$ cat src/rtl/lcd_pkg.sv
// Shared constants, state encodings and sizing helper for the character-LCD
// frame writer and its bus-cycle timer.
package lcd_pkg;

    localparam int         LCD_CHARS         = 16;
    localparam logic [7:0] LCD_CMD_SET_DDRAM = 8'h80;

    typedef enum logic [1:0] {
        ST_IDLE,
        ST_CMD,
        ST_DATA
    } lcd_state_t;

    typedef enum logic [1:0] {
        PH_IDLE,
        PH_SETUP,
        PH_EHIGH,
        PH_HOLD
    } lcd_phase_t;

    // Width of a 0..max(a,b)-1 phase counter, never less than one bit.
    function automatic int cnt_width(input int a, input int b);
        int m;
        m = (a > b) ? a : b;
        return (m > 1) ? $clog2(m) : 1;
    endfunction

endpackage

$ cat src/rtl/lcd_bus_cycle.sv
// One HD44780-style write transfer: SETUP (1 clk), EHIGH (lcd_e=1), HOLD (lcd_e=0).
// ack marks the last HOLD clock; a go in that clock chains the next transfer with no gap.
module lcd_bus_cycle
    import lcd_pkg::*;
#(
    parameter int E_HIGH_CYCLES = 12,
    parameter int HOLD_CYCLES   = 2000
) (
    input  logic       clk,
    input  logic       reset,
    input  logic       go,
    input  logic       rs,
    input  logic [7:0] data,
    output logic       ack,
    output logic       lcd_rs,
    output logic       lcd_e,
    output logic [7:0] lcd_db
);

    localparam int CNT_W = cnt_width(E_HIGH_CYCLES, HOLD_CYCLES);
    localparam logic [CNT_W-1:0] E_LAST    = CNT_W'(E_HIGH_CYCLES - 1);
    localparam logic [CNT_W-1:0] HOLD_LAST = CNT_W'(HOLD_CYCLES - 1);

    lcd_phase_t       phase;
    logic [CNT_W-1:0] cnt;

    assign ack = (phase == PH_HOLD) && (cnt == HOLD_LAST);

    // NOTE: all state here uses non-blocking assignments so every register
    // samples the values from before the edge, independent of statement order.
    always_ff @(posedge clk or posedge reset) begin
        if (reset) begin
            phase  <= PH_IDLE;
            cnt    <= '0;
            lcd_e  <= 1'b0;
            lcd_rs <= 1'b0;
            lcd_db <= 8'h00;
        end else begin
            unique case (phase)
                PH_IDLE: begin
                    cnt <= '0;
                    if (go) begin
                        phase  <= PH_SETUP;
                        lcd_rs <= rs;
                        lcd_db <= data;
                    end
                end
                PH_SETUP: begin
                    phase <= PH_EHIGH;
                    lcd_e <= 1'b1;
                    cnt   <= '0;
                end
                PH_EHIGH: begin
                    if (cnt == E_LAST) begin
                        phase <= PH_HOLD;
                        lcd_e <= 1'b0;
                        cnt   <= '0;
                    end else begin
                        cnt <= cnt + 1'b1;
                    end
                end
                PH_HOLD: begin
                    if (cnt == HOLD_LAST) begin
                        cnt <= '0;
                        if (go) begin
                            phase  <= PH_SETUP;
                            lcd_rs <= rs;
                            lcd_db <= data;
                        end else begin
                            // Bus parks at rs=0, db=0x00 whenever no transfer is running.
                            phase  <= PH_IDLE;
                            lcd_rs <= 1'b0;
                            lcd_db <= 8'h00;
                        end
                    end else begin
                        cnt <= cnt + 1'b1;
                    end
                end
                default: begin
                    phase  <= PH_IDLE;
                    cnt    <= '0;
                    lcd_e  <= 1'b0;
                    lcd_rs <= 1'b0;
                    lcd_db <= 8'h00;
                end
            endcase
        end
    end

endmodule

$ cat src/rtl/lcd_frame_writer.sv
// Writes a 16-character frame to a character LCD: the set-DDRAM-address command
// followed by the 16 latched bytes, sequenced over lcd_bus_cycle.
module lcd_frame_writer
    import lcd_pkg::*;
#(
    parameter int E_HIGH_CYCLES = 12,
    parameter int HOLD_CYCLES   = 2000
) (
    input  logic         clk,
    input  logic         reset,
    input  logic [127:0] frame,
    input  logic         start,
    output logic         busy,
    output logic         done,
    output logic         lcd_rs,
    output logic         lcd_rw,
    output logic         lcd_e,
    output logic [7:0]   lcd_db
);

    localparam logic [3:0] LAST_IDX = 4'(LCD_CHARS - 1);

    lcd_state_t   state;
    logic [127:0] frame_reg;
    logic [3:0]   byte_idx;
    logic [3:0]   next_idx;

    logic       bus_go;
    logic       bus_rs;
    logic [7:0] bus_data;
    logic       bus_ack;

    assign lcd_rw   = 1'b0;
    assign next_idx = byte_idx + 4'd1;

    // What to load into the bus timer when it next accepts a transfer.
    // NOTE: every output of this block is given a default first, so no path
    // leaves a signal unassigned and no latch is inferred.
    always_comb begin
        bus_go   = 1'b0;
        bus_rs   = 1'b0;
        bus_data = 8'h00;
        unique case (state)
            ST_IDLE: begin
                bus_go   = start;
                bus_data = LCD_CMD_SET_DDRAM;
            end
            ST_CMD: begin
                bus_go   = bus_ack;
                bus_rs   = 1'b1;
                bus_data = frame_reg[7:0];
            end
            ST_DATA: begin
                bus_go   = bus_ack && (byte_idx != LAST_IDX);
                bus_rs   = 1'b1;
                bus_data = frame_reg[{next_idx, 3'b000} +: 8];
            end
            default: begin
                bus_go   = 1'b0;
                bus_rs   = 1'b0;
                bus_data = 8'h00;
            end
        endcase
    end

    // NOTE: the 128-bit frame register is a plain flop bank, not a RAM, so it
    // is cleared with everything else on reset.
    always_ff @(posedge clk or posedge reset) begin
        if (reset) begin
            state     <= ST_IDLE;
            frame_reg <= '0;
            byte_idx  <= 4'd0;
            busy      <= 1'b0;
            done      <= 1'b0;
        end else begin
            done <= 1'b0;
            unique case (state)
                ST_IDLE: begin
                    if (start) begin
                        frame_reg <= frame;
                        byte_idx  <= 4'd0;
                        busy      <= 1'b1;
                        state     <= ST_CMD;
                    end
                end
                ST_CMD: begin
                    if (bus_ack) begin
                        byte_idx <= 4'd0;
                        state    <= ST_DATA;
                    end
                end
                ST_DATA: begin
                    if (bus_ack) begin
                        if (byte_idx == LAST_IDX) begin
                            byte_idx <= 4'd0;
                            busy     <= 1'b0;
                            done     <= 1'b1;
                            state    <= ST_IDLE;
                        end else begin
                            byte_idx <= next_idx;
                        end
                    end
                end
                default: begin
                    byte_idx <= 4'd0;
                    busy     <= 1'b0;
                    state    <= ST_IDLE;
                end
            endcase
        end
    end

    lcd_bus_cycle #(
        .E_HIGH_CYCLES (E_HIGH_CYCLES),
        .HOLD_CYCLES   (HOLD_CYCLES)
    ) u_bus (
        .clk    (clk),
        .reset  (reset),
        .go     (bus_go),
        .rs     (bus_rs),
        .data   (bus_data),
        .ack    (bus_ack),
        .lcd_rs (lcd_rs),
        .lcd_e  (lcd_e),
        .lcd_db (lcd_db)
    );

endmodule

$ cat config.mk
export PLATFORM = ihp-sg13g2
export DESIGN_NAME = lcd_frame_writer
export DESIGN_NICKNAME = d
export VERILOG_FILES = /design/src/rtl/lcd_pkg.sv /design/src/rtl/lcd_bus_cycle.sv /design/src/rtl/lcd_frame_writer.sv
export SDC_FILE = /design/constraint.sdc
export NUM_CORES = 1
export LEC_CHECK = 0
export ABC_AREA = 1
export BUFFER_PORTS_ARGS = -buffer_cell sg13g2_buf_2
export CAP_MARGIN = 0
export CELL_PAD_IN_SITES_DETAIL_PLACEMENT = 0
export CELL_PAD_IN_SITES_GLOBAL_PLACEMENT = 1
export CORE_ASPECT_RATIO = 1.5
export CORE_MARGIN = 24
export CORE_UTILIZATION = 46
export DETAILED_ROUTE_END_ITERATION = 6
export GPL_TIMING_DRIVEN = 0
export MAX_ROUTING_LAYER = Metal4
export PLACE_DENSITY = 0.9
export SYNTH_ARGS = -nofsm -noshare
export SYNTH_HDL_FRONTEND = slang
export SYNTH_HIERARCHICAL = 1
export SYNTH_SLANG_ARGS = --single-unit
$ cat constraint.sdc
create_clock -name clk -period 4.5 [get_ports clk]
set_clock_uncertainty 0.15 [all_clocks]
set_input_delay 0.9 -clock clk [delete_from_list [all_inputs] [get_ports clk]]
set_output_delay 0.9 -clock clk [all_outputs]
set_load 0.03 [all_outputs]
$ cat ihp-sg13g2_excerpts/config.mk
# Some lines of ihp-sg13g2/config.mk
# A value set with ?= is a default, which the design's own settings replace.
export DONT_USE_CELLS += \
sg13g2_lgcp_1 \
sg13g2_sighold \
sg13g2_slgcp_1 \
sg13g2_dfrbp_2
export IO_PLACER_V ?= Metal2
export IO_PLACER_H ?= Metal3
export MIN_ROUTING_LAYER    ?= Metal2
export MAX_ROUTING_LAYER    ?= Metal5
$ cat ihp-sg13g2_excerpts/tech.lef
# Some lines of ihp-sg13g2/lef/sg13g2_tech.lef
LAYER Metal1
  TYPE ROUTING ;
  DIRECTION HORIZONTAL ;
  PITCH 0.42 ;
  WIDTH 0.16 ;
END Metal1
LAYER Metal2
  TYPE ROUTING ;
  DIRECTION VERTICAL ;
  PITCH 0.48 ;
  WIDTH 0.20 ;
END Metal2
LAYER Metal3
  TYPE ROUTING ;
  DIRECTION HORIZONTAL ;
  PITCH 0.42 ;
  WIDTH 0.20 ;
END Metal3
LAYER Metal4
  TYPE ROUTING ;
  DIRECTION VERTICAL ;
  PITCH 0.48 ;
  WIDTH 0.20 ;
END Metal4
LAYER Metal5
  TYPE ROUTING ;
  DIRECTION HORIZONTAL ;
  PITCH 0.42 ;
  WIDTH 0.20 ;
END Metal5
# Some lines of ihp-sg13g2/lef/sg13g2_stdcell.lef
SITE CoreSite
  CLASS CORE ;
  SIZE 0.48 BY 3.78 ;
END CoreSite
$ cat ihp-sg13g2_excerpts/setRC.tcl
# Some lines of ihp-sg13g2/setRC.tcl
# kohm/um and pF/um, for estimates until the routed wires are extracted.
set_layer_rc -layer Metal2 -resistance 2.53519E-03 -capacitance 1.69121E-04
set_layer_rc -layer Metal3 -resistance 1.54329E-03 -capacitance 1.82832E-04
set_layer_rc -layer Metal4 -resistance 6.31424E-04 -capacitance 1.66454E-04
set_layer_rc -layer Metal5 -resistance 6.84051E-04 -capacitance 8.57431E-05
set_wire_rc -signal -resistance 2.07259E-03 -capacitance 1.73072E-04
set_wire_rc -clock -resistance 2.48603E-03 -capacitance 1.44812E-04
$ cat ihp-sg13g2_excerpts/cells.lib
/* Parts of the Liberty data used for synthesis and timing (excerpt, values as in the source). It
   holds, for a selection of cell families, the type with the most total area after synthesis (run
   1). Some cells of the worst setup path after synthesis (run 1) are included. Delay tables are
   given for some arcs of that path, cut to the rows and columns near its slews and loads. Where
   several tables fit an arc's edges, the slowest sets its delay; tables that set no delay on this
   path are left out. The other tables are samples, cut to their first index points. Other cells,
   attributes and tables are omitted. */
/* ihp-sg13g2/lib/sg13g2_stdcell_typ_1p20V_25C.lib */
library (sg13g2_stdcell_typ_1p20V_25C) {
  delay_model : table_lookup;
  capacitive_load_unit (1,pf);
  leakage_power_unit : "1pW";
  time_unit : "1ns";
  voltage_unit : "1V";
  input_threshold_pct_fall : 50;
  input_threshold_pct_rise : 50;
  nom_temperature : 25;
  nom_voltage : 1.2;
  output_threshold_pct_fall : 50;
  output_threshold_pct_rise : 50;
  slew_lower_threshold_pct_fall : 20;
  slew_lower_threshold_pct_rise : 20;
  slew_upper_threshold_pct_fall : 80;
  slew_upper_threshold_pct_rise : 80;
  operating_conditions (sg13g2_stdcell_typ_1p20V_25C) {
    process : 1;
    temperature : 25;
    voltage : 1.2;
  }
  power_lut_template (POWER_7x7ds1) {
    variable_1 : input_transition_time;
    variable_2 : total_output_net_capacitance;
  }
  lu_table_template (TIMING_DELAY_7x7ds1) {
    variable_1 : input_net_transition;
    variable_2 : total_output_net_capacitance;
  }
  power_lut_template (passive_POWER_7x1ds1) {
    variable_1 : input_transition_time;
  }
  cell (sg13g2_a22oi_1) {
    area : 10.8486;
    cell_leakage_power : 138.865;
    pin (Y) {
      direction : "output";
      function : "!((A1*A2)+(B1*B2))";
    }
    pin (A1) {
      direction : "input";
      capacitance : 0.00310361;
    }
    pin (A2) {
      direction : "input";
      capacitance : 0.00309569;
    }
    pin (B1) {
      direction : "input";
      capacitance : 0.00303787;
    }
    pin (B2) {
      direction : "input";
      capacitance : 0.00301539;
    }
  }
  cell (sg13g2_buf_2) {
    area : 9.072;
    pin (X) {
      direction : "output";
      function : "A";
      timing () {
        related_pin : "A";
        timing_sense : positive_unate;
        timing_type : combinational;
        cell_rise (TIMING_DELAY_7x7ds1) {
          index_1 ("0.0186, 0.0966");
          index_2 ("0.001, 0.0468, 0.078");
          values ( \
            "0.0560683, 0.126202, 0.169967", \
            "0.0935084, 0.164723, 0.20844" \
          );
        }
      }
    }
    pin (A) {
      direction : "input";
      capacitance : 0.00261926;
    }
  }
  cell (sg13g2_buf_4) {
    area : 14.5152;
    pin (X) {
      direction : "output";
      function : "A";
      timing () {
        related_pin : "A";
        timing_sense : positive_unate;
        timing_type : combinational;
        cell_rise (TIMING_DELAY_7x7ds1) {
          index_1 ("0.0186, 0.0966");
          index_2 ("0.001, 0.0936");
          values ( \
            "0.0708627, 0.146472", \
            "0.112562, 0.189354" \
          );
        }
      }
    }
    pin (A) {
      direction : "input";
      capacitance : 0.00370215;
    }
  }
  cell (sg13g2_buf_8) {
    area : 23.5872;
    cell_leakage_power : 692.69;
    pin (X) {
      direction : "output";
      function : "A";
    }
    pin (A) {
      direction : "input";
      capacitance : 0.00856578;
    }
  }
  cell (sg13g2_dfrbpq_1) {
    area : 48.9888;
    cell_leakage_power : 510.516;
    pin (Q) {
      direction : "output";
      function : "IQ";
    }
    pin (CLK) {
      direction : "input";
      capacitance : 0.00276968;
      internal_power () {
        rise_power (passive_POWER_7x1ds1) {
          index_1 ("0.0186, 0.0966");
          values ( \
            "0.0110468, 0.0106605" \
          );
        }
      }
    }
    pin (D) {
      direction : "input";
      capacitance : 0.00141962;
    }
    pin (RESET_B) {
      direction : "input";
      capacitance : 0.00508666;
    }
    ff (IQ,IQN) {
      clear : "RESET_B'";
      clocked_on : "CLK";
      next_state : "D";
    }
  }
  cell (sg13g2_mux2_1) {
    area : 18.144;
    cell_leakage_power : 246.339;
    pin (X) {
      direction : "output";
      function : "(!S*A0)+(S*A1)";
      internal_power () {
        related_pin : "S";
        rise_power (POWER_7x7ds1) {
          index_1 ("0.0186, 0.0966, 0.174");
          index_2 ("0.001, 0.0234, 0.039");
          values ( \
            "0.00907677, 0.00945737, 0.00948487", \
            "0.00898543, 0.00934673, 0.00940513", \
            "0.00895423, 0.00924473, 0.00930633" \
          );
        }
      }
    }
    pin (A0) {
      direction : "input";
      capacitance : 0.00278055;
    }
    pin (A1) {
      direction : "input";
      capacitance : 0.00288461;
    }
    pin (S) {
      direction : "input";
      capacitance : 0.00505031;
    }
  }
  cell (sg13g2_nand2_1) {
    area : 7.2576;
    pin (Y) {
      direction : "output";
      function : "!(A*B)";
      timing () {
        related_pin : "B";
        timing_sense : negative_unate;
        timing_type : combinational;
        cell_rise (TIMING_DELAY_7x7ds1) {
          index_1 ("0.0186, 0.0966");
          index_2 ("0.001, 0.0234");
          values ( \
            "0.0264791, 0.090237", \
            "0.0522366, 0.133473" \
          );
        }
      }
    }
    pin (A) {
      direction : "input";
      capacitance : 0.00288593;
    }
    pin (B) {
      direction : "input";
      capacitance : 0.00297812;
    }
  }
  cell (sg13g2_nand2_2) {
    area : 10.8864;
    pin (Y) {
      direction : "output";
      function : "!(A*B)";
      timing () {
        related_pin : "B";
        timing_sense : negative_unate;
        timing_type : combinational;
        cell_rise (TIMING_DELAY_7x7ds1) {
          index_1 ("0.0186, 0.0966");
          index_2 ("0.001, 0.0468, 0.078");
          values ( \
            "0.0246127, 0.0903247, 0.133784", \
            "0.0487727, 0.133504, 0.17829" \
          );
        }
      }
    }
    pin (A) {
      direction : "input";
      capacitance : 0.00559162;
    }
    pin (B) {
      direction : "input";
      capacitance : 0.00571313;
    }
  }
  cell (sg13g2_nand3_1) {
    area : 9.072;
    cell_leakage_power : 87.1848;
    pin (Y) {
      direction : "output";
      function : "!(A*B*C)";
    }
    pin (A) {
      direction : "input";
      capacitance : 0.00287977;
    }
    pin (B) {
      direction : "input";
      capacitance : 0.00300949;
    }
    pin (C) {
      direction : "input";
      capacitance : 0.00297917;
    }
  }
  cell (sg13g2_nor2_1) {
    area : 7.2576;
    pin (Y) {
      direction : "output";
      function : "!(A+B)";
      timing () {
        related_pin : "A";
        timing_sense : negative_unate;
        timing_type : combinational;
        cell_rise (TIMING_DELAY_7x7ds1) {
          index_1 ("0.0186, 0.0966");
          index_2 ("0.0234, 0.039");
          values ( \
            "0.172917, 0.262696", \
            "0.20404, 0.294121" \
          );
        }
      }
    }
    pin (A) {
      direction : "input";
      capacitance : 0.00304068;
    }
    pin (B) {
      direction : "input";
      capacitance : 0.00291906;
    }
  }
  cell (sg13g2_o21ai_1) {
    area : 9.072;
    pin (Y) {
      direction : "output";
      function : "!((A1+A2)*B1)";
      timing () {
        related_pin : "B1";
        timing_sense : negative_unate;
        timing_type : combinational;
        when : "(!A1 * A2)";
        cell_fall (TIMING_DELAY_7x7ds1) {
          index_1 ("0.0186, 0.0966");
          index_2 ("0.001, 0.0234");
          values ( \
            "0.0305325, 0.125421", \
            "0.0513187, 0.164905" \
          );
        }
      }
    }
    pin (A1) {
      direction : "input";
      capacitance : 0.00337155;
    }
    pin (A2) {
      direction : "input";
      capacitance : 0.0033406;
    }
    pin (B1) {
      direction : "input";
      capacitance : 0.00320963;
    }
  }
}
======== Yosys cells after proc, flatten, opt, wreduce, memory -nomap -nowiden ========
Index checks and enable logic that the tools add are counted.
storage, ports and cells
  bits in registers ....................... 159
  input port bits ......................... 131
  word-level logic and storage cells ...... 83
cells by class
  add/subtract/negate cells ............... 2
  equal/unequal tests ..................... 16
  shifts and indexed selects .............. 1
  mux-type cells .......................... 38
  bitwise logic cells ..................... 1
  reduce and logical (&&, ||, !) cells .... 15
operator list
  operator                                                                 count
  128-bit by 8-bit indexed part select with 8-bit output                   1
  11-bit one-hot mux with 3 select lines                                   1
  8-bit 2-to-1 mux                                                         3
  8-bit one-hot mux with 3 select lines                                    1
  11-bit 2-to-1 mux                                                        2
  4-bit 2-to-1 mux                                                         4
  8-bit one-hot mux with 2 select lines                                    1
  2-bit 2-to-1 mux                                                         7
  1-bit 2-to-1 mux                                                         12
  2-bit != test (second input constant)                                    6
  4-bit one-hot mux with 3 select lines                                    1
  11-bit by 1-bit adder with 11-bit output (second input constant)         1
  11-bit equality test (second input constant)                             1
  11-bit by 4-bit equality test with 1-bit output (second input constant)  1
  3-bit AND reduction                                                      3
  2-bit one-hot mux with 4 select lines                                    1
  4-bit AND reduction                                                      2
  2-bit equality test (second input constant)                              3
  1-bit one-hot mux with 3 select lines                                    2
  2-bit one-hot mux with 3 select lines                                    1
  4-bit by 1-bit adder with 4-bit output (second input constant)           1
  2-bit by 1-bit equality test with 1-bit output (second input constant)   2
  4-bit equality test (second input constant)                              1
  2-bit zero test                                                          2
  other kinds (8)                                                          13

======== Longest topological paths before layout ========
Gate-level depths: netlist (run 1).
  depth after elaboration ................. 7
  depth in mapped cells ................... 15
  depth with buffers taken out ............ 13

======== Cells and area by module ========
Netlist (run 1), hierarchy kept.
by module, submodules not included
  module            times used  cells an instance  area each (µm²)  sequential area each (µm²)
  lcd_frame_writer  1           518                11359.8          6662.5
  lcd_bus_cycle     1           141                2101.1           1126.7

======== Worst setup path before layout (run 1) ========
OpenSTA, ideal clock, no wires.
  kind .................................... in2reg
  from .................................... input start
  to ...................................... register u_bus.lcd_db[7]
  library setup time ...................... 0.122 ns
  arrival time ............................ 1.740 ns
  required time ........................... 4.228 ns
  slack ................................... 2.488 ns
  stages on the path ...................... 9
  buffers on the path ..................... 3
  cell sequence ........................... nand2_1 -> buf_1 -> buf_4 -> buf_2 -> nand2_1 -> nor2_1 -> nor2b_1 -> nand2_2 -> o21ai_1
between the ends
  cells in the longest elaborated chain, start to end .. 4
  elaborated cells between the ends (all ways) .. 6
  those cells by class .................... 1 x eq/ne; 4 x mux; 1 x reduce/logical
RTL lines
  what                                       line                    source
  from (decl)                                lcd_frame_writer.sv:12  input logic start,
  1-bit one-hot mux with 3 select lines (*)  lcd_frame_writer.sv:43  unique case (state)
  via bus_go                                 lcd_frame_writer.sv:28  logic bus_go;
  8-bit 2-to-1 mux                           lcd_bus_cycle.sv:65     if (go) begin
  8-bit 2-to-1 mux                           lcd_bus_cycle.sv:63     if (cnt == HOLD_LAST) begin
  8-bit one-hot mux with 2 select lines      lcd_bus_cycle.sv:39     unique case (phase)
  to (signal assigned)                       lcd_bus_cycle.sv:45     lcd_db <= data;
  to (signal assigned)                       lcd_bus_cycle.sv:68     lcd_db <= data;
  to (decl)                                  lcd_bus_cycle.sv:17     output logic [7:0] lcd_db
The timed path passes the listed nets; every way through them passes the cells marked *. The select of a mux whose other input is x is not followed.
A chain may end at the register's enable or synchronous reset.

======== Final worst setup path (run 1) ========
  from .................................... input start
  to ...................................... register u_bus.lcd_db[1]
Same word-level chain as after synthesis.

======== Cells and area after synthesis (run 1), for the excerpt's cell types ========
instances and area
  cell                           count  area (µm²)
  dfrbpq_1                       159    7789.2
  mux2_1                         128    2322.4
  nand3_1                        68     616.9
  nand2_1                        84     609.6
  a22oi_1                        51     553.3
  buf_8                          8      188.7
  nor2_1                         22     159.7
  o21ai_1                        15     136.1
  buf_4                          8      116.1
  buf_2                          12     108.9
  nand2_2                        8      87.1
  types not in the excerpt (16)  96     772.9
  all cells                      659    13460.9

======== Worst setup path after synthesis (run 1), arc by arc ========
OpenSTA, ideal clock, no wires.
start of the path
  kind .................................... in2reg
  arrival at the input port ............... 0.9000 ns
arc by arc
  cell     pins   edge in and out  input transition (ns)  fanout  output load (pF)  arc delay (ns)  output arrival (ns)
  nand2_1  B->Y   fall->rise       0.0000                 1       0.0023            0.0238          0.9238
  buf_1    A->X   rise->rise       0.0247                 5       0.0134            0.0887          1.0124
  buf_4    A->X   rise->rise       0.0641                 10      0.0291            0.1183          1.1308
  buf_2    A->X   rise->rise       0.0473                 10      0.0452            0.1378          1.2686
  nand2_1  B->Y   rise->fall       0.1011                 3       0.0088            0.0975          1.3661
  nor2_1   A->Y   fall->rise       0.0689                 9       0.0270            0.2136          1.5797
  nor2b_1  A->Y   rise->fall       0.2374                 1       0.0055            0.0832          1.6630
  nand2_2  B->Y   fall->rise       0.0615                 1       0.0033            0.0417          1.7047
  o21ai_1  B1->Y  rise->fall       0.0286                 1       0.0014            0.0351          1.7398
at the end point
  arrival time ............................ 1.7398 ns
  required time ........................... 4.2281 ns
  slack ................................... 2.4883 ns

==> results of run 1 <==
metrics by stage:
stage,setup slack (ns),hold slack [ns]
CTS,1.867,0.1494
global route,1.693,0.1648
detailed placement,1.496,0.1339
global placement,0.07548,0.1261
floorplan,0.9197,0.1233
finish,1.880,0.1466
kinds of logic (layout without fill, tap and decap cells):
group           Yosys count  count (layout)  synth area share [%]
simple gates            222             222                 13.84
xor+xnor                  2               2                0.2157
buf+inv                  75             330                 5.243
mux                     128             128                 17.25
flops                   159             159                 57.87
compound gates           72              72                 5.526
other cells               1               1               0.05392
path summary, 6_finish.rpt:
kind | from | end | slack (ns) | cells after the start
setup / recovery | start | u_bus/lcd_db[1] | 1.88 | 14
hold / removal | u_bus/lcd_db[7] | u_bus/lcd_db[7] | 0.15 | 2
setup reg to reg | byte_idx[1] | u_bus/lcd_db[0] | 2.17 | 15
hold reg to reg | u_bus/lcd_db[7] | u_bus/lcd_db[7] | 0.15 | 2
max in group asynchronous | reset | frame_reg[116] | 2.75 | 6
min in group asynchronous | reset | u_bus/lcd_db[6] | 0.74 | 3
layer usage:
layer	share of wire [%]	routed length, µm
Metal4	5.8	1891
Metal5	0	0
Metal3	41	13500
Metal2	53	17210
power groups by stage:
stage	clock network, µW	logic, µW	registers, µW
2_1_floorplan	0	14.0	1930
3_3_place_gp	0	56.6	1930
3_5_place_dp	0	64.3	1920
4_1_cts	1540	64.6	1900
5_1_grt	1600	70.0	1900
6_report	1540	64.7	1900
worst register-to-register path, stage by stage, from the launching register on:
cell and delay [ns]:
dfrbpq_1 0.18, buf_8 0.08, buf_8 0.07, buf_1 0.14
nor2_1 0.14, buf_4 0.15, buf_1 0.24, buf_8 0.15
buf_1 0.23, a22oi_1 0.16, nand3_1 0.08, nand3_1 0.13
nand3_1 0.07, nor2b_1 0.11, nand2_1 0.07, o21ai_1 0.05
synthesized netlist by cell type, types with 3 or more instances:
library cell,instances
nand2b_1,4
nand2_2,8
inv_4,3
buf_2,12
buf_8,8
buf_4,8
nor3_1,8
nor2_1,22
inv_2,3
mux2_1,128
inv_1,33
nor2_2,4
a22oi_1,51
nand3_1,68
a21oi_1,6
o21ai_1,15
nand4_1,6
dfrbpq_1,159
nor2b_1,15
buf_1,8
nand2_1,84
final cells by class:
class,count,share of cell area [%]
Sequential cell,159,46.59
Multi-Input combinational cell,424,29.67
Timing Repair Buffer,205,10.44
Clock buffer,49,8.997
Buffer,36,2.822
Inverter,39,1.400
Tie cell,1,0.04341
Clock inverter,1,0.03256
==> impl_metrics.env, run 1 <==
export IMPL_layoutNonFillerInstCount=914
export IMPL_worst_pin_slew_ns=0.3452
export IMPL_syn_avg_cell_area_um2=20.43
export IMPL_grt_max_degree=17
export IMPL_drv_cap=0
export IMPL_clock_fmax_mhz=381.7
export IMPL_viasPerCell=6.527
export IMPL_vias=5966
export IMPL_leakagePower_uw=0.8613
export IMPL_critPathTopFamily="buffers and inverters"
export IMPL_hold_path_class="flop to flop"
export IMPL_nets=1046
export IMPL_ys_top_cells_by_area="dfrbpq_1 58%, mux2_1 17%, nand3_1 4.6%"
export IMPL_synth_area_mm2=0.01346
export IMPL_drtAntennaViolNets=0
export IMPL_critPathMaxStageDelay_ns=0.27
export IMPL_yosys_area_top_type="dfrbpq_1"
export IMPL_tap_cells=0
export IMPL_ys_ff_latch=159
export IMPL_final_common_cell="dfrbpq_1"
export IMPL_cts_root_buf="buf_8"
export IMPL_first_iter_violations=493
export IMPL_fin_crit_sh_pct=58.22
export IMPL_p_sw_share_pct=14.69
export IMPL_cp_slowest_cell="buf_1"
export IMPL_fp_dieW_um=187.7
export IMPL_synth_top_area_share_pct=57.87
export IMPL_wl_um=32610
export IMPL_placed_area_mm2=0.01521
export IMPL_largest_reg_flops=128
export IMPL_combPwrFrac_pct=1.8
export IMPL_criticalPathCategory="input port to flop"
export IMPL_violations="fanout limit"
export IMPL_die_area_mm2=0.04833
export IMPL_rsz0062_at_grt="no"
export IMPL_ys_seq_area_share_pct=57.87
export IMPL_worstPathArrival_ns=2.70
export IMPL_peakVddDrop_uv=4729
export IMPL_drv_fanout=1
export IMPL_synth_fp_nets=790
export IMPL_crit_required_ns=4.58
export IMPL_finalCriticalPeriod_ns=2.620
export IMPL_detail_route_wl_per_cell_um=35.67
export IMPL_power_internal_uw=2990
export IMPL_pwr_share_clk_pct=43.8
export IMPL_grt_util_metal2_pct=23.46
export IMPL_grt_ovfl_total=0
export IMPL_busiest_layer="Metal2"
export IMPL_grt_pass1_wl_um=47770
export IMPL_antenna_cells=0
export IMPL_cts_resized=0
export IMPL_synth_cell_types=27
export IMPL_hpwl_um=25940
export IMPL_fp_dieH_um=257.5
export IMPL_status="finished, violations left"
export IMPL_cts_tree="done"
export IMPL_drtPass1Iterations=6
export IMPL_report_final_slew_viol_count=0
export IMPL_mostFrequentLayoutCells="159 x dfrbpq_1, 154 x buf_2, 128 x mux2_1"
export IMPL_core_area_mm2=0.02851
export IMPL_start_kind="input port"
export IMPL_endpoint_kind="flop"
export IMPL_place_inst=864
export IMPL_multi_input_area_mm2=0.004961
export IMPL_design_area_mm2=0.01672
export IMPL_metal3_usage_pct=13.10
export IMPL_port_buffers=142
export IMPL_start_util_pct=47.22
export IMPL_cts_setup_buffers=0
export IMPL_grt_pass1_vias=6192
export IMPL_relSlewSlack_pct=86.23
export IMPL_pin_count=144
export IMPL_clockBufferDepth=3
export IMPL_setup_viol=0
export IMPL_drive_above_1_share_pct=26.04
export IMPL_clk_pin_slew_ns=0.03
export IMPL_hold_buffers=0
export IMPL_drc=0
export IMPL_regArea_mm2=0.007789
export IMPL_clock_sinks=159
export IMPL_clk_latency_ns=0.37
export IMPL_fp_row_count=54
export IMPL_crit_top_cell="buf_1"
export IMPL_power_uw=3506
export IMPL_seqPwrFrac_pct=54.3
export IMPL_cp_cell_sequence="buf_2 > nand2_1 > buf_1 > buf_4 > buf_1 > buf_2 > buf_1 > nand2_1 > nand2_1 > nand2_2 > buf_1 > buf_8 > buf_1 > o21ai_1"
export IMPL_synth_ff_type="dfrbpq_1"
export IMPL_switchingPower_uw=514.9
export IMPL_tns_ns=0
export IMPL_finish_utilization_pct=58.64
export IMPL_area_growth_pct=24.18
export IMPL_path_buf_inv=9
export IMPL_use_metal4_pct=0.7904
export IMPL_fillers=1450
export IMPL_h_tree_depth=5
export IMPL_hold_viol=0
export IMPL_cts_inserted_buffers=49
export IMPL_p_per_area_mw_per_mm2=209.7
export IMPL_ys_warnings_count=4
export IMPL_globalplace_congestion=0.6642
export IMPL_track_usage_pct=12.51
export IMPL_crit_fanout=8
export IMPL_antenna_found_initial=0
export IMPL_syn_instance_count=659
Note: power is estimated with default switching activity, not from simulation.
==> run 2: changes to the inputs <==
CORE_UTILIZATION = 41   (was 46)
PLACE_DENSITY = 0.85   (was 0.9)
clock period = 2.1 ns   (was 4.5 ns; I/O delays follow)
==> impl_metrics.env, run 2 (synthesis results as in run 1) <==
export IMPL_multi_input_area_mm2=0.004968
export IMPL_crit_fanout=8
export IMPL_fp_row_count=58
export IMPL_placed_area_mm2=0.01520
export IMPL_clockBufferDepth=3
export IMPL_place_inst=863
export IMPL_fin_crit_sh_pct=94.21
export IMPL_drc=0
export IMPL_cts_tree="done"
export IMPL_die_area_mm2=0.05290
export IMPL_track_usage_pct=11.67
export IMPL_leakagePower_uw=1.098
export IMPL_relSlewSlack_pct=85.61
export IMPL_core_area_mm2=0.03241
export IMPL_clk_latency_ns=0.37
export IMPL_pin_count=144
export IMPL_grt_pass1_vias=6265
export IMPL_antenna_found_initial=0
export IMPL_report_final_slew_viol_count=0
export IMPL_fp_dieW_um=196.0
export IMPL_hold_path_depth=2
export IMPL_cts_setup_buffers=0
export IMPL_min_delay_start="frame[104]"
export IMPL_hold_end="frame_reg[104]"
export IMPL_worstPathArrival_ns=2.07
export IMPL_final_common_cell="buf_2"
export IMPL_hold_buffers=0
export IMPL_cts_root_buf="buf_8"
export IMPL_grt_pass1_wl_um=48840
export IMPL_criticalPathCategory="flop to flop"
export IMPL_globalplace_congestion=0.6268
export IMPL_grt_ovfl_total=0
export IMPL_h_tree_depth=5
export IMPL_rsz0062_at_grt="no"
export IMPL_start_util_pct=41.54
export IMPL_reg2reg_to="u_bus/lcd_db[1]"
export IMPL_area_growth_pct=24.54
export IMPL_tap_cells=0
export IMPL_peakVddDrop_uv=9305
export IMPL_wl_um=33590
export IMPL_status="finished, violations left"
export IMPL_drtPass1Iterations=5
export IMPL_drv_cap=0
export IMPL_fp_dieH_um=269.9
export IMPL_layoutNonFillerInstCount=913
export IMPL_vias=6013
export IMPL_endpoint_kind="flop"
export IMPL_clock_sinks=159
export IMPL_crit_required_ns=2.19
export IMPL_r2r_setup_slack_ns=0.12
export IMPL_finalCriticalPeriod_ns=1.978
export IMPL_first_iter_violations=422
export IMPL_hold_path_class="input port to flop"
export IMPL_drtAntennaViolNets=0
export IMPL_p_per_area_mw_per_mm2=446.6
export IMPL_regArea_mm2=0.007789
export IMPL_mostFrequentLayoutCells="168 x buf_2, 159 x dfrbpq_1, 128 x mux2_1"
export IMPL_detail_route_wl_per_cell_um=36.79
export IMPL_drive_above_1_share_pct=28.26
export IMPL_clock_fmax_mhz=505.5
export IMPL_largest_reg_flops=128
export IMPL_drv_fanout=1
export IMPL_fillers=1788
export IMPL_clk_pin_slew_ns=0.03
export IMPL_finish_utilization_pct=51.73
export IMPL_antenna_cells=0
export IMPL_hold_viol=0
export IMPL_grt_max_degree=17
export IMPL_port_buffers=142
export IMPL_cts_inserted_buffers=49
export IMPL_power_uw=7488
export IMPL_nets=1045
export IMPL_violations="fanout limit"
export IMPL_r2r_cells=13
export IMPL_rr_startpoint="byte_idx[1]"
export IMPL_setup_viol=0
export IMPL_worst_pin_slew_ns=0.3608
export IMPL_viasPerCell=6.586
export IMPL_start_kind="flop"
export IMPL_design_area_mm2=0.01677
export IMPL_hpwl_um=26800
[run 2: changes by cell type in the layout (fill, tap and decap cells not counted), sizes merged]
cell | previous run | this run
buf | 290 | 289
[run 2: final cells by class]
type	instances	share of cell area, %
sequential	159	46.46
multi-input combinational	424	29.63
timing repair buffer	204	10.62
clock buffer	49	8.971
buffer	36	2.846
inverter	39	1.407
tie	1	0.04329
clock inverter	1	0.03246
[run 2: worst max-delay path, cell delays in order, from the launching register on]
cell	delay (ns)
dfrbpq_1	0.18
buf_8	0.08
nand3_1	0.10
nand2_1	0.07
buf_4	0.10
buf_1	0.25
buf_2	0.17
buf_1	0.22
nand3_1	0.19
nand3_1	0.09
nand3_1	0.08
nor2b_1	0.08
nand2_1	0.04
o21ai_1	0.04
[run 2: power by group]
part	total, µW	switching (µW)	internal, µW
Clock	3270	1010	2260
Combinational	140	70.8	68.9
Sequential	4080	0	4080
Total	7490	1080	6410
[run 2: timing repair]
action,4_1_cts,5_1_grt
pin swaps,0,1
setup endpoints to repair,9,9
resized for setup,11,11
[run 2: metal layers]
layer   routed length, µm  part of all wire [%]  track usage (%)
Metal2              18160                    54            22.50
Metal3              13680                    41            12.11
Metal4               1748                   5.2           0.2839
Metal5                  0                     0                -
[run 2: stage by stage]
step,setup slack [ns],hold WS [ns],setup TNS [ns]
after global routing,0.01292,0.05713,0
after detailed placement,-0.4943,0.1318,-3.983
final,0.1216,0.09414,0
after global placement,-0.3822,0.1248,-47.43
after CTS,0.006456,0.06693,0
after floorplan,0.1347,0.1233,0
[run 2: worst max path at each step]
stage	end	depth (start not counted)	startpoint	slack, ns
finish	u_bus/lcd_db[1]	13	byte_idx[1]	0.12
global route	u_bus/lcd_db[1]	13	byte_idx[1]	0.01
CTS	u_bus/lcd_db[2]	13	byte_idx[0]	0.006
detailed placement	u_bus/lcd_db[5]	14	start	-0.49
global placement	frame_reg[26]	2	reset	-0.38
floorplan	busy	1	reset	0.13
==> run 3: changes to the inputs <==
--- a/config.mk
+++ b/config.mk
@@ -7,3 +7,2 @@
 export LEC_CHECK = 0
-export ABC_AREA = 1
 export BUFFER_PORTS_ARGS = -buffer_cell sg13g2_buf_2
@@ -14,3 +13,3 @@
 export CORE_MARGIN = 24
-export CORE_UTILIZATION = 41
+export CORE_UTILIZATION = 43
 export DETAILED_ROUTE_END_ITERATION = 6
@@ -18,3 +17,3 @@
 export MAX_ROUTING_LAYER = Metal4
-export PLACE_DENSITY = 0.85
+export PLACE_DENSITY = 0.76
 export SYNTH_ARGS = -nofsm -noshare
==> constraint.sdc (replaced) <==
create_clock -name clk -period 2.1 [get_ports clk]
set_clock_uncertainty 0.15 [all_clocks]
set_input_delay 0.315 -clock clk [delete_from_list [all_inputs] [get_ports clk]]
set_output_delay 0.315 -clock clk [all_outputs]
set_load 0.03 [all_outputs]
==> impl_metrics.env, run 3 <==
export IMPL_grt_max_degree=17
export IMPL_ys_seq_area_share_pct=55.00
export IMPL_grt_pass1_vias=6613
export IMPL_reg2reg_to="u_bus/lcd_db[2]"
export IMPL_critPathMaxStageDelay_ns=0.26
export IMPL_detail_route_wl_per_cell_um=35.80
export IMPL_start_util_pct=43.69
export IMPL_status="finished, violations left"
export IMPL_clock_fmax_mhz=508.7
export IMPL_final_common_cell="dfrbpq_1"
export IMPL_start_kind="flop"
export IMPL_pin_count=144
export IMPL_track_usage_pct=11.99
export IMPL_drtAntennaViolNets=0
export IMPL_drtPass1Iterations=4
export IMPL_relSlewSlack_pct=87.59
export IMPL_tap_cells=0
export IMPL_viasPerCell=6.376
export IMPL_fillers=1540
export IMPL_rr_startpoint="byte_idx[0]"
export IMPL_crit_top_cell="buf_4"
export IMPL_highest_layer="Metal4"
export IMPL_crit_fanout=8
export IMPL_drv_fanout=1
export IMPL_peakVddDrop_uv=12780
export IMPL_cp_cell_sequence="buf_8 > buf_2 > buf_4 > buf_4 > mux4_1 > mux2_1 > a22oi_1 > nand2_1 > and2_1 > a21o_1"
export IMPL_p_per_area_mw_per_mm2=562.0
export IMPL_cts_inserted_buffers=49
export IMPL_finish_utilization_pct=59.80
export IMPL_synth_cell_types=34
export IMPL_setup_viol=0
export IMPL_antenna_cells=0
export IMPL_die_area_mm2=0.05302
export IMPL_hold_path_depth=2
export IMPL_drv_cap=0
export IMPL_synth_area_mm2=0.01416
export IMPL_syn_instance_count=586
export IMPL_hold_viol=0
export IMPL_clock_sinks=159
export IMPL_placed_area_mm2=0.01593
export IMPL_clockBufferDepth=3
export IMPL_area_growth_pct=36.87
export IMPL_leakagePower_uw=1.005
export IMPL_cts_tree="done"
export IMPL_largest_reg_flops=128
export IMPL_synth_top_area_share_pct=55.00
export IMPL_r2r_setup_slack_ns=0.13
export IMPL_synth_common_cells="159 x dfrbpq_1, 145 x mux2_1, 26 x mux4_1"
export IMPL_criticalPathCategory="flop to flop"
export IMPL_violations="fanout limit"
export IMPL_core_area_mm2=0.03241
export IMPL_fp_dieW_um=196.2
export IMPL_rsz0062_at_grt="no"
export IMPL_ys_warnings_count=4
export IMPL_ys_ff_latch=159
export IMPL_yosysMostFrequentCell="dfrbpq_1"
export IMPL_cp_slowest_cell="mux4_1"
export IMPL_globalplace_congestion=0.6844
export IMPL_ys_top_cells_by_area="dfrbpq_1 55%, mux2_1 19%, mux4_1 7.0%"
export IMPL_fp_row_count=58
export IMPL_design_area_mm2=0.01938
export IMPL_nets=1094
export IMPL_finalCriticalPeriod_ns=1.966
export IMPL_mostFrequentLayoutCells="159 x dfrbpq_1, 158 x buf_2, 145 x mux2_1"
export IMPL_fin_crit_sh_pct=93.62
export IMPL_r2r_cells=10
export IMPL_port_buffers=142
export IMPL_crit_required_ns=2.19
export IMPL_h_tree_depth=5
export IMPL_route_metal4_wl_um=1507
export IMPL_drc=0
export IMPL_drive_above_1_share_pct=25.36
export IMPL_metal3WireLength_um=14110
export IMPL_hpwl_um=26050
export IMPL_wl_um=34440
export IMPL_fp_dieH_um=270.3
export IMPL_endpoint_kind="flop"
export IMPL_syn_avg_cell_area_um2=24.17
export IMPL_min_delay_start="frame[4]"
export IMPL_synth_ff_type="dfrbpq_1"
export IMPL_drt_metal2_wl_um=18830
export IMPL_vias=6134
export IMPL_clk_latency_ns=0.37
export IMPL_report_final_slew_viol_count=0
export IMPL_cts_root_buf="buf_8"
export IMPL_yosys_area_top_type="dfrbpq_1"
export IMPL_synth_fp_nets=717
export IMPL_antenna_found_initial=0
export IMPL_grt_ovfl_total=0
export IMPL_hold_end="frame_reg[4]"
export IMPL_grt_pass1_wl_um=51130
export IMPL_clk_pin_slew_ns=0.03
export IMPL_worst_pin_slew_ns=0.3111
export IMPL_worstPathArrival_ns=2.06
export IMPL_hold_path_class="input port to flop"
export IMPL_first_iter_violations=289
==> run 3: cell count changes after synthesis, sizes merged, moves of 6 or more <==
cell / previous run / this run
xnor2: 1 / 7
nor2b: 15 / 3
inv: 39 / 20
a21o: 0 / 14
a221oi: 0 / 13
a22oi: 51 / 7
mux2: 128 / 145
o21ai: 15 / 21
mux4: 0 / 26
nand3: 68 / 8
and2: 1 / 13
nand2: 92 / 25
==> run 3: where the power goes <==
part | internal [µW] | switching (µW) | total (µW)
sequential | 5470 | 436 | 5910
combinational | 1090 | 627 | 1710
clock | 2260 | 1020 | 3270
total | 8810 | 2080 | 10900
==> run 3: area by class of cell <==
| type | instances | area (µm²) | share of cell area, % |
|---|---|---|---|
| sequential | 159 | 7789 | 40.19 |
| multi-input combinational | 365 | 5570 | 28.74 |
| tie | 1 | 7.258 | 0.03744 |
| clock inverter | 1 | 5.443 | 0.02808 |
| inverter | 20 | 112.5 | 0.5804 |
| buffer | 41 | 691.3 | 3.566 |
| timing repair buffer | 326 | 3703 | 19.11 |
| clock buffer | 49 | 1504 | 7.760 |
==> run 3: cells by family (layout without fill, tap and decap cells) <==
kind of cell / count (synthesis) / in the layout / synth area share [%]
mux: 171 / 171 / 25.57
flops: 159 / 159 / 55.00
simple gates: 115 / 115 / 7.188
compound gates: 66 / 66 / 5.187
buf+inv: 61 / 437 / 5.663
xor+xnor: 13 / 13 / 1.333
other cells: 1 / 1 / 0.05125
==> run 3: worst max path at each step <==
| stage | from | end | slack [ns] | depth (start not counted) |
|---|---|---|---|---|
| final | byte_idx[0] | u_bus/lcd_db[2] | 0.13 | 10 |
| after CTS | u_bus/cnt[0] | u_bus/lcd_db[4] | 0.0008 | 10 |
| after detailed placement | byte_idx[0] | u_bus/lcd_db[2] | -0.27 | 10 |
| after global routing | byte_idx[1] | u_bus/lcd_db[6] | 0.01 | 11 |
| after global placement | reset | frame_reg[75] | -0.22 | 2 |
| after floorplan | reset | busy | 0.24 | 1 |
==> run 3: metal layers <==
metal   track usage, %  up-vias
Metal4          0.3090        0
Metal2           23.01     2921
Metal5               -        -
Metal3           12.51      174
Metal1               -     3039
==> run 3: repair_timing <==
action,CTS,global route
gates resized for setup,6,5
pin swaps,1,1
hold buffers,114,2
setup endpoints to repair,27,17
endpoints found under the hold margin,114,2
setup buffers,0,2
==> run 3: worst max-delay path: cells and delay by family (launching register included) <==
family | cells | cell delay [ns]
compound gates | 2 | 0.22
buf+inv | 4 | 0.67
flops | 1 | 0.22
mux | 2 | 0.41
simple gates | 2 | 0.17
==> run 3: through the flow <==
| stage | cells | hold WS, ns | setup WS (ns) | TNS, ns | total power [µW] |
|---|---|---|---|---|---|
| final | 962 | 0.01368 | 0.1341 | 0 | 10890 |
| after detailed placement | 794 | 0.1343 | -0.2718 | -2.060 | 7500 |
| after CTS | 958 | 0.0008895 | 0.0008307 | 0 | 10920 |
| after global routing | 962 | 0.003849 | 0.009914 | 0 | 11260 |
| after floorplan | 586 | 0.1454 | 0.2397 | 0 | 6932 |
| after global placement | 728 | 0.1258 | -0.2247 | -25.77 | 7384 |
